[config.mk]
export PLATFORM = asap7
export DESIGN_NAME = demux2_buffered_flat
export DESIGN_NICKNAME = d
export VERILOG_FILES = /design/src/rtl/demux2_buffered_if.sv /design/src/rtl/demux2_buffered.sv /design/src/flat_wrapper.sv
export SDC_FILE = /design/constraint.sdc
export NUM_CORES = 1
export LEC_CHECK = 0
export BUFFER_PORTS_ARGS = -buffer_cell BUFx3_ASAP7_75t_R
export CORE_AREA = 1 1 16 27.3
export CORNER = BC
export DETAILED_ROUTE_END_ITERATION = 6
export DIE_AREA = 0 0 17 28.3
export PLACE_DENSITY = 0.66
export RECOVER_POWER = 100
export SYNTH_ARGS = -nofsm -noshare
export SYNTH_HDL_FRONTEND = slang
export SYNTH_SLANG_ARGS = --single-unit
[constraint.sdc]
# times in ps, capacitances in fF
create_clock -name clk -period 225 [get_ports clk]
set_input_delay 45 -clock clk [delete_from_list [all_inputs] [get_ports clk]]
set_output_delay 45 -clock clk [all_outputs]
set_load 0.5 [all_outputs]
[src/rtl/demux2_buffered_if.sv]
// Handshake bundle for demux2_buffered: one producer side and two independent consumer sides.
// The slave modport is the demux's view; master is the surrounding producer/consumer view.
interface demux2_buffered_if #(
    parameter int WIDTH = 64,
    parameter int DEPTH = 2
);
    localparam int CW = $clog2(DEPTH) + 1;

    logic             in_valid;
    logic             in_ready;
    logic             in_select;
    logic [WIDTH-1:0] in_data;

    logic             out0_valid;
    logic             out0_ready;
    logic [WIDTH-1:0] out0_data;
    logic [CW-1:0]    out0_count;

    logic             out1_valid;
    logic             out1_ready;
    logic [WIDTH-1:0] out1_data;
    logic [CW-1:0]    out1_count;

    modport slave (
        input  in_valid, in_select, in_data, out0_ready, out1_ready,
        output in_ready, out0_valid, out0_data, out0_count,
               out1_valid, out1_data, out1_count
    );

    modport master (
        output in_valid, in_select, in_data, out0_ready, out1_ready,
        input  in_ready, out0_valid, out0_data, out0_count,
               out1_valid, out1_data, out1_count
    );
endinterface

[src/rtl/demux2_buffered.sv]
// Buffered 1-to-2 demultiplexer: each accepted beat is steered by in_select into one of two
// independent DEPTH-entry FIFOs, so a stalled consumer never blocks the other destination.
module demux2_buffered #(
    parameter int WIDTH = 64,
    parameter int DEPTH = 2
) (
    input logic              clk,
    input logic              rst,
    demux2_buffered_if.slave bus
);
    localparam int PW = $clog2(DEPTH);
    localparam int CW = PW + 1;

    typedef enum logic {
        EMPTY    = 1'b0,
        NONEMPTY = 1'b1
    } fifoState_e;

    fifoState_e       state_q [2];
    fifoState_e       state_d [2];
    logic [WIDTH-1:0] mem_q   [2][DEPTH];
    logic [PW-1:0]    wrPtr_q [2];
    logic [PW-1:0]    wrPtr_d [2];
    logic [PW-1:0]    rdPtr_q [2];
    logic [PW-1:0]    rdPtr_d [2];
    logic [CW-1:0]    count_q [2];
    logic [CW-1:0]    count_d [2];

    logic [1:0] full;
    logic [1:0] push;
    logic [1:0] pop;
    logic [1:0] outReady;

    assign outReady = {bus.out1_ready, bus.out0_ready};

    // Fullness comes only from registered counts, keeping out*_ready off the in_ready path.
    always_comb begin
        full = '0;
        for (int k = 0; k < 2; k++) begin
            full[k] = (count_q[k] == CW'(DEPTH));
        end
    end

    assign bus.in_ready = ~full[bus.in_select];

    always_comb begin
        push = '0;
        pop  = '0;
        for (int k = 0; k < 2; k++) begin
            wrPtr_d[k] = wrPtr_q[k];
            rdPtr_d[k] = rdPtr_q[k];
            count_d[k] = count_q[k];
            state_d[k] = state_q[k];

            push[k] = bus.in_valid && !full[k] && (bus.in_select == 1'(k));
            pop[k]  = outReady[k] && (state_q[k] == NONEMPTY);

            if (push[k]) begin
                wrPtr_d[k] = wrPtr_q[k] + PW'(1);
            end
            if (pop[k]) begin
                rdPtr_d[k] = rdPtr_q[k] + PW'(1);
            end

            case ({push[k], pop[k]})
                2'b10:   count_d[k] = count_q[k] + CW'(1);
                2'b01:   count_d[k] = count_q[k] - CW'(1);
                default: count_d[k] = count_q[k];
            endcase

            case (state_q[k])
                EMPTY: begin
                    if (push[k]) begin
                        state_d[k] = NONEMPTY;
                    end
                end
                NONEMPTY: begin
                    if (pop[k] && !push[k] && (count_q[k] == CW'(1))) begin
                        state_d[k] = EMPTY;
                    end
                end
                default: state_d[k] = EMPTY;
            endcase
        end
    end

    always_ff @(posedge clk) begin
        if (rst) begin
            for (int k = 0; k < 2; k++) begin
                state_q[k] <= EMPTY;
                wrPtr_q[k] <= '0;
                rdPtr_q[k] <= '0;
                count_q[k] <= '0;
            end
        end else begin
            for (int k = 0; k < 2; k++) begin
                state_q[k] <= state_d[k];
                wrPtr_q[k] <= wrPtr_d[k];
                rdPtr_q[k] <= rdPtr_d[k];
                count_q[k] <= count_d[k];
            end
        end
    end

    // Storage is cleared on reset so an empty FIFO presents zero data rather than stale beats.
    always_ff @(posedge clk) begin
        if (rst) begin
            for (int k = 0; k < 2; k++) begin
                for (int d = 0; d < DEPTH; d++) begin
                    mem_q[k][d] <= '0;
                end
            end
        end else begin
            for (int k = 0; k < 2; k++) begin
                if (push[k]) begin
                    mem_q[k][wrPtr_q[k]] <= bus.in_data;
                end
            end
        end
    end

    assign bus.out0_valid = (state_q[0] == NONEMPTY);
    assign bus.out1_valid = (state_q[1] == NONEMPTY);
    assign bus.out0_data  = mem_q[0][rdPtr_q[0]];
    assign bus.out1_data  = mem_q[1][rdPtr_q[1]];
    assign bus.out0_count = count_q[0];
    assign bus.out1_count = count_q[1];
endmodule

[src/flat_wrapper.sv]
// flat-port wrapper written by rule: the top's interface ports become plain ports
module demux2_buffered_flat 
#(
    parameter int WIDTH = 64,
    parameter int DEPTH = 2
)
  (clk, rst, bus_in_valid, bus_in_select, bus_in_data, bus_out0_ready, bus_out1_ready, bus_in_ready, bus_out0_valid, bus_out0_data, bus_out0_count, bus_out1_valid, bus_out1_data, bus_out1_count);
  demux2_buffered_if #(.WIDTH(WIDTH), .DEPTH(DEPTH)) bus_i ();
  input logic clk;
  input logic rst;
  input wire logic [$bits(bus_i.in_valid)-1:0] bus_in_valid;
  input wire logic [$bits(bus_i.in_select)-1:0] bus_in_select;
  input wire logic [$bits(bus_i.in_data)-1:0] bus_in_data;
  input wire logic [$bits(bus_i.out0_ready)-1:0] bus_out0_ready;
  input wire logic [$bits(bus_i.out1_ready)-1:0] bus_out1_ready;
  output wire logic [$bits(bus_i.in_ready)-1:0] bus_in_ready;
  output wire logic [$bits(bus_i.out0_valid)-1:0] bus_out0_valid;
  output wire logic [$bits(bus_i.out0_data)-1:0] bus_out0_data;
  output wire logic [$bits(bus_i.out0_count)-1:0] bus_out0_count;
  output wire logic [$bits(bus_i.out1_valid)-1:0] bus_out1_valid;
  output wire logic [$bits(bus_i.out1_data)-1:0] bus_out1_data;
  output wire logic [$bits(bus_i.out1_count)-1:0] bus_out1_count;
  assign bus_i.in_valid = bus_in_valid;
  assign bus_i.in_select = bus_in_select;
  assign bus_i.in_data = bus_in_data;
  assign bus_i.out0_ready = bus_out0_ready;
  assign bus_i.out1_ready = bus_out1_ready;
  assign bus_in_ready = bus_i.in_ready;
  assign bus_out0_valid = bus_i.out0_valid;
  assign bus_out0_data = bus_i.out0_data;
  assign bus_out0_count = bus_i.out0_count;
  assign bus_out1_valid = bus_i.out1_valid;
  assign bus_out1_data = bus_i.out1_data;
  assign bus_out1_count = bus_i.out1_count;
  demux2_buffered #(.WIDTH(WIDTH), .DEPTH(DEPTH)) u_core (.clk(clk), .rst(rst), .bus(bus_i));
endmodule
; ---- After elaboration in Yosys (flattened, before gate mapping)
; Memory sizes are Yosys's and may differ from the RTL's.
; Cells that the tools add are included.
[totals]
memories = 5
reg_bits = 0
wordCells = 611
output_inout_bits = 135
ram_bits = 266
in_bits = 70
[memory_table]
columns = memory, depth, word_bits, read_ports, rd_ports_with_merged_regs, write_ports, line
row1 = u_core.mem_q, 2, 128, 2, 0, 2, demux2_buffered.sv:21  ; logic [WIDTH-1:0] mem_q [2][DEPTH];
row2 = u_core.count_q, 2, 2, 2, 0, 2, demux2_buffered.sv:26  ; logic [CW-1:0] count_q [2];
row3 = u_core.rdPtr_q, 2, 1, 2, 0, 2, demux2_buffered.sv:24  ; logic [PW-1:0] rdPtr_q [2];
row4 = u_core.state_q, 2, 1, 2, 0, 2, demux2_buffered.sv:19  ; fifoState_e state_q [2];
row5 = u_core.wrPtr_q, 2, 1, 2, 0, 2, demux2_buffered.sv:22  ; logic [PW-1:0] wrPtr_q [2];
[op_classes]
n_addsub = 8
mux = 295
n_eq_ne = 8
reduce_logical = 16
order_cmp = 7
bitwise_logic = 272
[ops]
columns = operator, count
row1 = $mux 64, 8
row2 = $mux 1, 277
row3 = $or 1x1->1, 264
row4 = $mux 128, 2
row5 = $demux 64 s1, 2
row6 = $logic_and 1x1->1, 12
row7 = $eq 2x1->1 const B, 4
row8 = $eq 2x2->1 const B, 4
row9 = $ge 2x2->1 const B, 4
row10 = $not 1->2, 4
row11 = $pmux 2 s2, 2
row12 = $add 1x1->1 const B, 4
row13 = $add 2x1->2 const B, 2
row14 = $logic_not 1->1, 4
row15 = $lt 2x1->1 const B, 2
row16 = $mux 2, 2
row17 = $not 1->1, 4
row18 = $pmux 1 s2, 2
row19 = $sub 2x1->2 const B, 2
row20 = $lt 1x2->1 const B, 1

; ---- Depth between registers and ports, before layout
; Gate-level depths: netlist of run 1.
[depth]
word_depth = 10
ltp_mapped = 8
ltp_nobuf = 5

; ---- Worst setup path before layout of run 1
; No wires, ideal clock.
[synth_path]
path_type = reg2reg
startpoint = memory u_core.count_q[0][2] in the netlist's numbering
endpoint = memory u_core.mem_q[1][100] in the netlist's numbering
n_path_buf = 2
slack_ps = 40.3
path_stages_with_launch = 7
required_time_ps = 209.9
t_arrival_ps = 169.6
setup_time_ps = 15.1
synth_period_minus_slack_ps = 184.7
cell_sequence = DFFHQNx1 -> INVx5 -> OA211x2 -> BUFx6f -> AOI21x1 -> BUFx6f -> AO22x2
[synth_rtl]
columns = element, line
row1 = from (decl), demux2_buffered.sv:26
row2 = to (decl), demux2_buffered.sv:21

==> metrics.yaml, run 1 <==
core_area_um2: 392
hold_viol: 0
crit_path_max_fanout: 7
place_congestion: 0.540
ios: 205
dieArea_um2: 481
grt_busiest_layer: "M3"
synth_cells: 1323
cp_data_arrival_time_ps: 216
syn-num-nets: 1393
dieWidth_um: 17
r2r_cells: 6
rows: 97
fillers: 2045
async_flop_share_pct: 0
fmax_mhz: 3830
path_clk_slew_ps: 18
layout_setup_ws_ps: -36.1
cts_max_path_buffers: 3
avgSynthCellArea_um2: 0.131
vias_per_cell: 6.84
clkLatencyLatePin_ps: 64
status: "finished with violations"
grt_use_m2_pct: 20.8
grt_usage_pct: 9.56
critPathCaptureType: "output pin"
finalNonFillerCells: 1787
hp-class: "in -> reg"
power_density_nw_per_um2: 19600
setup-violations-final: 128
nets: 1656
die_y_um: 28.3
drt_wl_total_mm: 3.91
synth_warnings: 1
cap_violations: 0
p_leak_nw: 152
diodes: 0
drive_gt1_share_pct: 49.0
area_growth_pct: 23.2
synthFlopType: "DFFHQNx1"
rsz0062_at_grt: "true"
cp.required_ps: 180
initial_core_util_pct: 44.2
drv_slew: 0
synth-seq-area-share_pct: 44.7
numClockSinks: 266
vias: 12200
dr.pass1.iters: 4
whs_ps: 6.39
seqCellArea_um2: 77.6
multi_input_comb_area_um2: 77.5
use_m4_pct: 2.31
synth.cell_area_um2: 173
htreeDepth: 1
max_slew.worst_pin.slew_ps: 142
port_buffers: 204
skew_ps: 6.36
tritoncts: "done"
violations: "setup timing"
cts_root_buffer: "BUFx8"
dp_cells: 1660
antenna_left: 0
grt_overflow_total: 0
grt_max_degree: 67
startpoint_type: "flop"
hpwl_mm: 2.52
critPathKind: "reg -> out"
wl_per_cell_um: 2.19
whs_path_depth: 3
drc: 0
fin_crit_ps: 261
grt_pass1_wl_mm: 5.93
relSlewSlack_pct: 55.5
synth-seq-cells: 266
use_m3_pct: 21.0
ir_drop_v: 0.00914
yosys.cell_types.count: 29
drtIter0Drc: 208
setup_tns_ps: -3673
regToRegSetupSlack_ps: 18
numCtsBuffers: 14
power_w: 0.00419
fin_crit_sh_pct: 116
grt_pass1_vias: 11500
## metrics by stage
stage / util, % / setup WS, ps / instance area, um^2
finish: 54.5 / -36.1 / 214
global route: 54.5 / -41.2 / 214
CTS: 53.3 / -28.5 / 209
detailed placement: 49.2 / 11.8 / 193
global placement: 49.2 / 13.6 / 193
floorplan: - / 40.3 / 173
## kinds of logic (layout without fill, tap and decap cells)
family | after synthesis | in the layout | share of synthesized area (%)
AOI/OAI and AO/OA | 523 | 523 | 34.1
buffers and inverters | 371 | 641 | 12.5
DFF | 266 | 266 | 44.7
and+or+nand+nor | 154 | 154 | 7.82
xor gates and xnor gates | 9 | 9 | 0.833
## worst max-delay path: stages, from the launching register on
cell and delay (ps):
DFFHQNx3 58, BUFx12f 18, BUFx3 18, BUFx12f 14
NAND2x1 10, OA21x2 16, BUFx3 11
## cells in the final DEF, fill, tap and decap left out
cell type / count
BUFx8: 3
BUFx24: 2
BUFx12f: 17
BUFx2: 65
NOR2x1: 1
BUFx16f: 14
NAND2x2: 58
AOI21x1: 2
DFFHQNx3: 2
AO22x2: 60
OAI21x1: 128
OR4x1: 2
AO21x1: 4
BUFx4f: 13
OA211x2: 2
AND5x1: 1
AND2x2: 11
OR2x2: 1
OA21x2: 257
OR3x4: 2
BUFx3: 229
BUFx4: 3
AOI211x1: 1
AO32x1: 64
XNOR2x2: 9
INVx3: 2
BUFx6f: 24
DFFHQNx1: 263
INVx1: 263
AND4x1: 1
NAND2x1: 72
AO22x1: 4
OR3x1: 5
DFFHQNx2: 1
OAI22x1: 1
INVx2: 3
BUFx12: 2
INVx5: 1
## final timing paths
check,startpoint,end
max,u_core.rdPtr_q[0][1],bus_out1_data[55]
min,bus_in_data[22],u_core.mem_q[1][86]
max reg2reg,u_core.count_q[0][0],u_core.mem_q[0][35]
min reg2reg,u_core.mem_q[0][93],u_core.mem_q[0][93]
## flip-flops by register name, summed over array words and instances (netlist names)
| name | count |
|---|---|
| u_core.state_q | 2 |
| u_core.rdPtr_q | 2 |
| u_core.wrPtr_q | 2 |
| u_core.count_q | 4 |
| u_core.mem_q | 256 |
## power breakdown
group / internal, W / switching, W / total (W)
combinational: 0.000538 / 0.000374 / 0.000912
clock: 0.000648 / 0.000614 / 0.00126
sequential: 0.00193 / 0.0000844 / 0.00202
total: 0.00312 / 0.00107 / 0.00419
## cell type report
type	count	share of cell area [%]
clock buffers	21	2.46
clock inverters	2	0.0683
inverters	267	5.51
multi-input cells	686	36.3
flip-flops and latches	266	36.3
well taps	194	2.65
repair buffers	351	16.7
## what timing repair did
action,in CTS,in global routing
resized for setup,66,53
pin swaps,15,31
endpoints found under the hold margin,256,0
setup endpoints to repair,128,129
setup buffers,8,17
hold buffers,64,0
cloned,10,7
## per-layer routing
| layer | wire [um] | share of wire, % | vias to the layer above |
|---|---|---|---|
| M7 | 0 | 0 | - |
| M6 | 0 | 0 | 0 |
| M5 | 108 | 2.8 | 0 |
| M4 | 324 | 8.3 | 105 |
| M3 | 2020 | 52 | 591 |
| M2 | 1460 | 37 | 6668 |
| M1 | - | - | 4864 |
## synthesized netlist by cell type (9+ instances only)
| library cell | count | share of area [%] |
|---|---|---|
| DFFHQNx1 | 266 | 45 |
| INVx1 | 262 | 6.6 |
| OA21x2 | 257 | 15 |
| NAND2x1 | 130 | 6.6 |
| OAI21x1 | 128 | 8.6 |
| BUFx2 | 66 | 2.8 |
| AO32x1 | 64 | 4.3 |
| AO22x2 | 60 | 5.0 |
| BUFx3 | 16 | 0.81 |
| BUFx6f | 15 | 1.3 |
| AND2x2 | 11 | 0.56 |
| XNOR2x2 | 9 | 0.83 |
Power figures use the tool's default switching activity.
==> run 2: changes to the inputs <==
- SKIP_CTS_REPAIR_TIMING: default -> 1
- clock period: 225 -> 260 ps (I/O delays scaled with it)
==> run 2 against run 1 <==
Net effect:
- clock skew down 0.57 ps
- critical path depth shrank 1
- first-iteration DRC count increased by 8.7%
- worst setup slack better by 30 ps
- the flow still finishes with violations (setup timing)
- core utilization shrank 2.1 points
- global-route usage fell by 0.44 points
- clock-buffer cell count decreased by 2
- combinational power shrank 20%
- sequential power is 14% lower
==> metrics.yaml, run 2 (synthesis gave the netlist of run 1 again) <==
status: "finished with violations"
violations: "setup timing"
drc: 0
hold_start: "bus_in_data[7]"
vias_per_cell: 6.88
drv_slew: 0
relSlewSlack_pct: 22.5
startpoint_type: "flop"
setup-violations-final: 19
drive_gt1_share_pct: 45.6
hpwl_mm: 2.54
switchingPower_w: 0.000933
rows: 97
antenna_left: 0
cap_violations: 0
layout_common_cells: "INVx1 (263), DFFHQNx1 (263), OA21x2 (257)"
clkLatencyLatePin_ps: 64
port_buffers: 204
grt_pass1_wl_mm: 5.67
cp.required_ps: 208
critPathCaptureType: "output pin"
hold_viol: 0
seqPwrFrac_pct: 48.3
area_growth_pct: 18.5
fin_crit_ps: 266
setup_tns_ps: -41.0
fin_crit_sh_pct: 102
grt_overflow_total: 0
nets: 1603
tritoncts: "done"
p_comb_share_pct: 20.3
htreeDepth: 1
p_leak_nw: 141
vias: 11900
fmax_mhz: 3760
layout_setup_ws_ps: -5.62
clkPwrFrac_pct: 31.4
crit_path_max_fanout: 16
numClockSinks: 266
finalNonFillerCells: 1735
hp-class: "in -> reg"
rsz0062_at_grt: "true"
dp_cells: 1653
critPathKind: "reg -> out"
switching_share_pct: 25.9
grt_pass1_vias: 11000
internal_power_w: 0.00267
grt_usage_pct: 9.12
skew_ps: 5.79
dieWidth_um: 17
cts_max_path_buffers: 3
initial_core_util_pct: 44.2
numCtsBuffers: 14
post-route-util_pct: 52.4
reg_top3: "u_core.mem_q: 256 flops, u_core.count_q: 4 flops"
dieArea_um2: 481
largest_register: "u_core.mem_q"
cts_root_buffer: "BUFx8"
ir_drop_v: 0.00832
drtIter0Drc: 226
grt_max_degree: 69
cp-startpoint: "u_core.rdPtr_q[0][1]"
diodes: 0
r2r-start: "u_core.count_q[0][1]"
path_clk_slew_ps: 17
cp_data_arrival_time_ps: 214
ios: 205
dr.pass1.iters: 3
die_y_um: 28.3
drt_wl_total_mm: 3.83
power_density_nw_per_um2: 17500
wl_per_cell_um: 2.21
max_slew.worst_pin.slew_ps: 248
place_congestion: 0.536
core_area_um2: 392
largest_register_ffs: 256
-- run 2: cell types whose count changed in the layout (fill, tap and decap cells not counted) --
cell     change
BUFx12       -1
BUFx12f     -11
BUFx2       -31
BUFx24       -1
BUFx3        -1
BUFx4        -1
BUFx4f      -11
BUFx6f       +1
BUFx8        +1
INVx5        +3
NAND2x1     +27
NAND2x2     -27
-- run 2: power groups by stage --
stage	Clock (W)	Sequential (W)	Combinational (W)
finish	0.00113	0.00174	0.000730
global route	0.00118	0.00175	0.000765
CTS	0.00114	0.00174	0.000678
detailed placement	0	0.00180	0.000676
global placement	0	0.00180	0.000673
floorplan	0	0.00178	0.000452
-- run 2: path summary, 6_finish.rpt --
check / end / slack (ps) / cells after the start
worst min-delay path: u_core.mem_q[1][71] / 0.8 / 2
worst min register to register: u_core.mem_q[0][106] / 45 / 2
worst max-delay path: bus_out1_data[63] / -6 / 5
worst max register to register: u_core.mem_q[0][31] / 48 / 6
-- run 2: critical path, stage by stage, from the launching register on --
cell      delay [ps]
DFFHQNx3          50
BUFx6f            19
BUFx16f           17
NAND2x2           14
OA21x2            18
BUFx3             12
-- run 2: metrics by stage --
stage	setup slack [ps]	hold WS [ps]	total power, W	cell area, um^2
2_1_floorplan	70.7	43.9	0.00224	173
3_3_place_gp	32.2	44.4	0.00247	192
3_5_place_dp	30.2	44.7	0.00247	192
4_1_cts	-28.0	-1.68	0.00357	197
5_1_grt	-9.16	0.0449	0.00369	205
6_report	-5.62	0.796	0.00360	205
-- run 2: area by class of cell --
class                      instances  area (um^2)
tap                              194         5.66
fill                            1995          186
clock buffer                      19         5.23
inverter                         267         11.8
clock inverter                     5        0.452
multi-input combinational        686         75.9
sequential                       266         77.6
timing repair buffer             298         28.7
-- run 2: metal layers --
layer | part of all wire (%) | routed length [um] | vias up | global-route usage, %
M1 | - | - | 4759 | -
M2 | 37 | 1410 | 6548 | 19.5
M3 | 52 | 2000 | 532 | 20.0
M4 | 8.6 | 329 | 104 | 2.74
M5 | 2.5 | 97 | 0 | 1.86
M6 | 0 | 0 | 0 | 0
M7 | 0 | 0 | - | 0
==> run 3: changes to the inputs <==
- clock period: 260 -> 270 ps (I/O delays scaled with it)
==> run 3 against run 2 <==
Net effect:
- the run still ends with setup timing unresolved
- sequential share of layout area increased by 0.43 points
- die area unchanged
- via count decreased by 2.4%
- critical path depth unchanged
- global-route usage decreased by 0.12 points
- critical path type unchanged
- clock power decreased by 4%
- largest cell class unchanged
- hold slack improved by 1.9 ps
- clock-buffer cell count increased by 3
- core utilization decreased by 0.59 points
==> metrics.yaml, run 3 (synthesis gave the netlist of run 1 again) <==
die_y_um: 28.3
cp.required_ps: 216
crit_path_max_fanout: 42
clkLatencyLatePin_ps: 64
vias_per_cell: 6.90
setup-violations-final: 10
core_area_um2: 392
initial_core_util_pct: 44.2
htreeDepth: 1
critPathMaxStageDelay_ps: 52
m3WireLength_mm: 1.88
port_buffers: 204
grt_pass1_vias: 10800
layout_setup_ws_ps: -9.87
dr.pass1.iters: 4
hp-class: "in -> reg"
p_comb_share_pct: 20.0
tritoncts: "done"
violations: "setup timing"
numClockSinks: 266
post-route-util_pct: 51.8
layout_common_cells: "INVx1 (263), DFFHQNx1 (263), OA21x2 (257)"
antenna_left: 0
power_density_nw_per_um2: 17100
internal_power_w: 0.00258
grt_usage_pct: 9.00
cp_slowest_cell: "DFFHQNx3"
status: "finished with violations"
grt_pass1_wl_mm: 5.61
grt_max_degree: 69
switchingPower_w: 0.000883
clkPwrFrac_pct: 31.5
numCtsBuffers: 14
ir_drop_v: 0.00779
multi_input_comb_area_um2: 77.6
max_slew.worst_pin.slew_ps: 237
largest_register: "u_core.mem_q"
vias: 11700
cp-startpoint: "u_core.rdPtr_q[0][1]"
rows: 97
crit_chain: "BUFx6f > BUFx16f > NAND2x2 > OA21x2 > BUFx3"
r2r-start: "u_core.count_q[0][2]"
rsz0062_at_grt: "true"
drv_slew: 0
hold_start: "bus_in_data[11]"
place_congestion: 0.543
relSlewSlack_pct: 25.9
hold_viol: 0
drtIter0Drc: 248
critPathKind: "reg -> out"
fmax_mhz: 3570
drive_gt1_share_pct: 45.9
diodes: 0
p_leak_nw: 138
nets: 1559
skew_ps: 6.12
path_clk_slew_ps: 18
seqPwrFrac_pct: 48.5
area_growth_pct: 17.1
fin_crit_sh_pct: 104
critPathCaptureType: "output pin"
m4_length_um: 324
wl_per_cell_um: 2.21
reg_top3: "u_core.mem_q: 256 flops, u_core.count_q: 4 flops"
switching_share_pct: 25.5
cap_violations: 0
pre_cts_slack_ps: 24.3
fillers: 1978
ios: 205
dieWidth_um: 17
cp_data_arrival_time_ps: 226
drc: 0
dieArea_um2: 481
grt_overflow_total: 0
regToRegSetupSlack_ps: 47
drt_wl_total_mm: 3.73
fin_crit_ps: 280
cts_root_buffer: "BUFx8"
cts_max_path_buffers: 3
hpwl_mm: 2.48
startpoint_type: "flop"
wl_m2_mm: 1.42
largest_register_ffs: 256
seqCellArea_um2: 77.6
run 3: changes by cell type in the layout (fill, tap and decap cells not counted), moves of 2 or more:
cell     change
BUFx12f      -6
BUFx6f      -10
BUFx4f       +2
NAND2x1     -29
BUFx3        -5
INVx5        -3
NAND2x2     +29
BUFx16f      +2
BUFx10       +2
BUFx2       -26
run 3: critical path: cells and delay by family (launching register included):
family                 cells  cell delay (ps)
and+or+nand+nor            1               20
DFF                        1               52
AOI/OAI and AO/OA          1               18
buffers and inverters      3               48
run 3: final cells by class:
type	count	share of cell area, %
Clock inverter	2	0.0933
Timing Repair Buffer	254	12.1
Clock buffer	22	2.73
Sequential cell	266	38.2
Multi-Input combinational cell	686	38.2
Tap cell	194	2.79
Inverter	267	5.80
run 3: power groups by stage:
stage | Sequential, W | Combinational [W] | Clock [W]
after floorplan | 0.00172 | 0.000435 | 0
after global placement | 0.00173 | 0.000647 | 0
after detailed placement | 0.00173 | 0.000650 | 0
after CTS | 0.00168 | 0.000653 | 0.00110
after global routing | 0.00168 | 0.000728 | 0.00114
final | 0.00168 | 0.000693 | 0.00109
run 3: through the flow:
| stage | total power, W | std cells | cell area, um^2 | hold slack, ps | TNS [ps] |
|---|---|---|---|---|---|
| 3_5_place_dp | 0.00238 | 1647 | 191 | 44.8 | 0 |
| 5_1_grt | 0.00355 | 1691 | 203 | 0.314 | -228 |
| 4_1_cts | 0.00343 | 1671 | 197 | -0.635 | -779 |
| 2_1_floorplan | 0.00215 | 1323 | 173 | 43.9 | 0 |
| 6_report | 0.00346 | 1691 | 203 | 2.65 | -59.6 |
| 3_3_place_gp | 0.00237 | 1647 | 191 | 44.4 | 0 |
run 3: path summary, 6_finish.rpt:
path                         endpoint  depth (start not counted)
setup / recovery    bus_out1_data[26]                          5
setup reg to reg  u_core.mem_q[1][50]                          5
hold / removal    u_core.mem_q[1][75]                          2
hold reg to reg   u_core.mem_q[0][70]                          2
run 3: routing by layer:
| layer | global-route usage [%] | part of all wire, % |
|---|---|---|
| M7 | 0 | 0 |
| M6 | 0 | 0 |
| M5 | 1.95 | 2.9 |
| M4 | 2.84 | 8.7 |
| M3 | 18.8 | 50 |
| M2 | 20.2 | 38 |
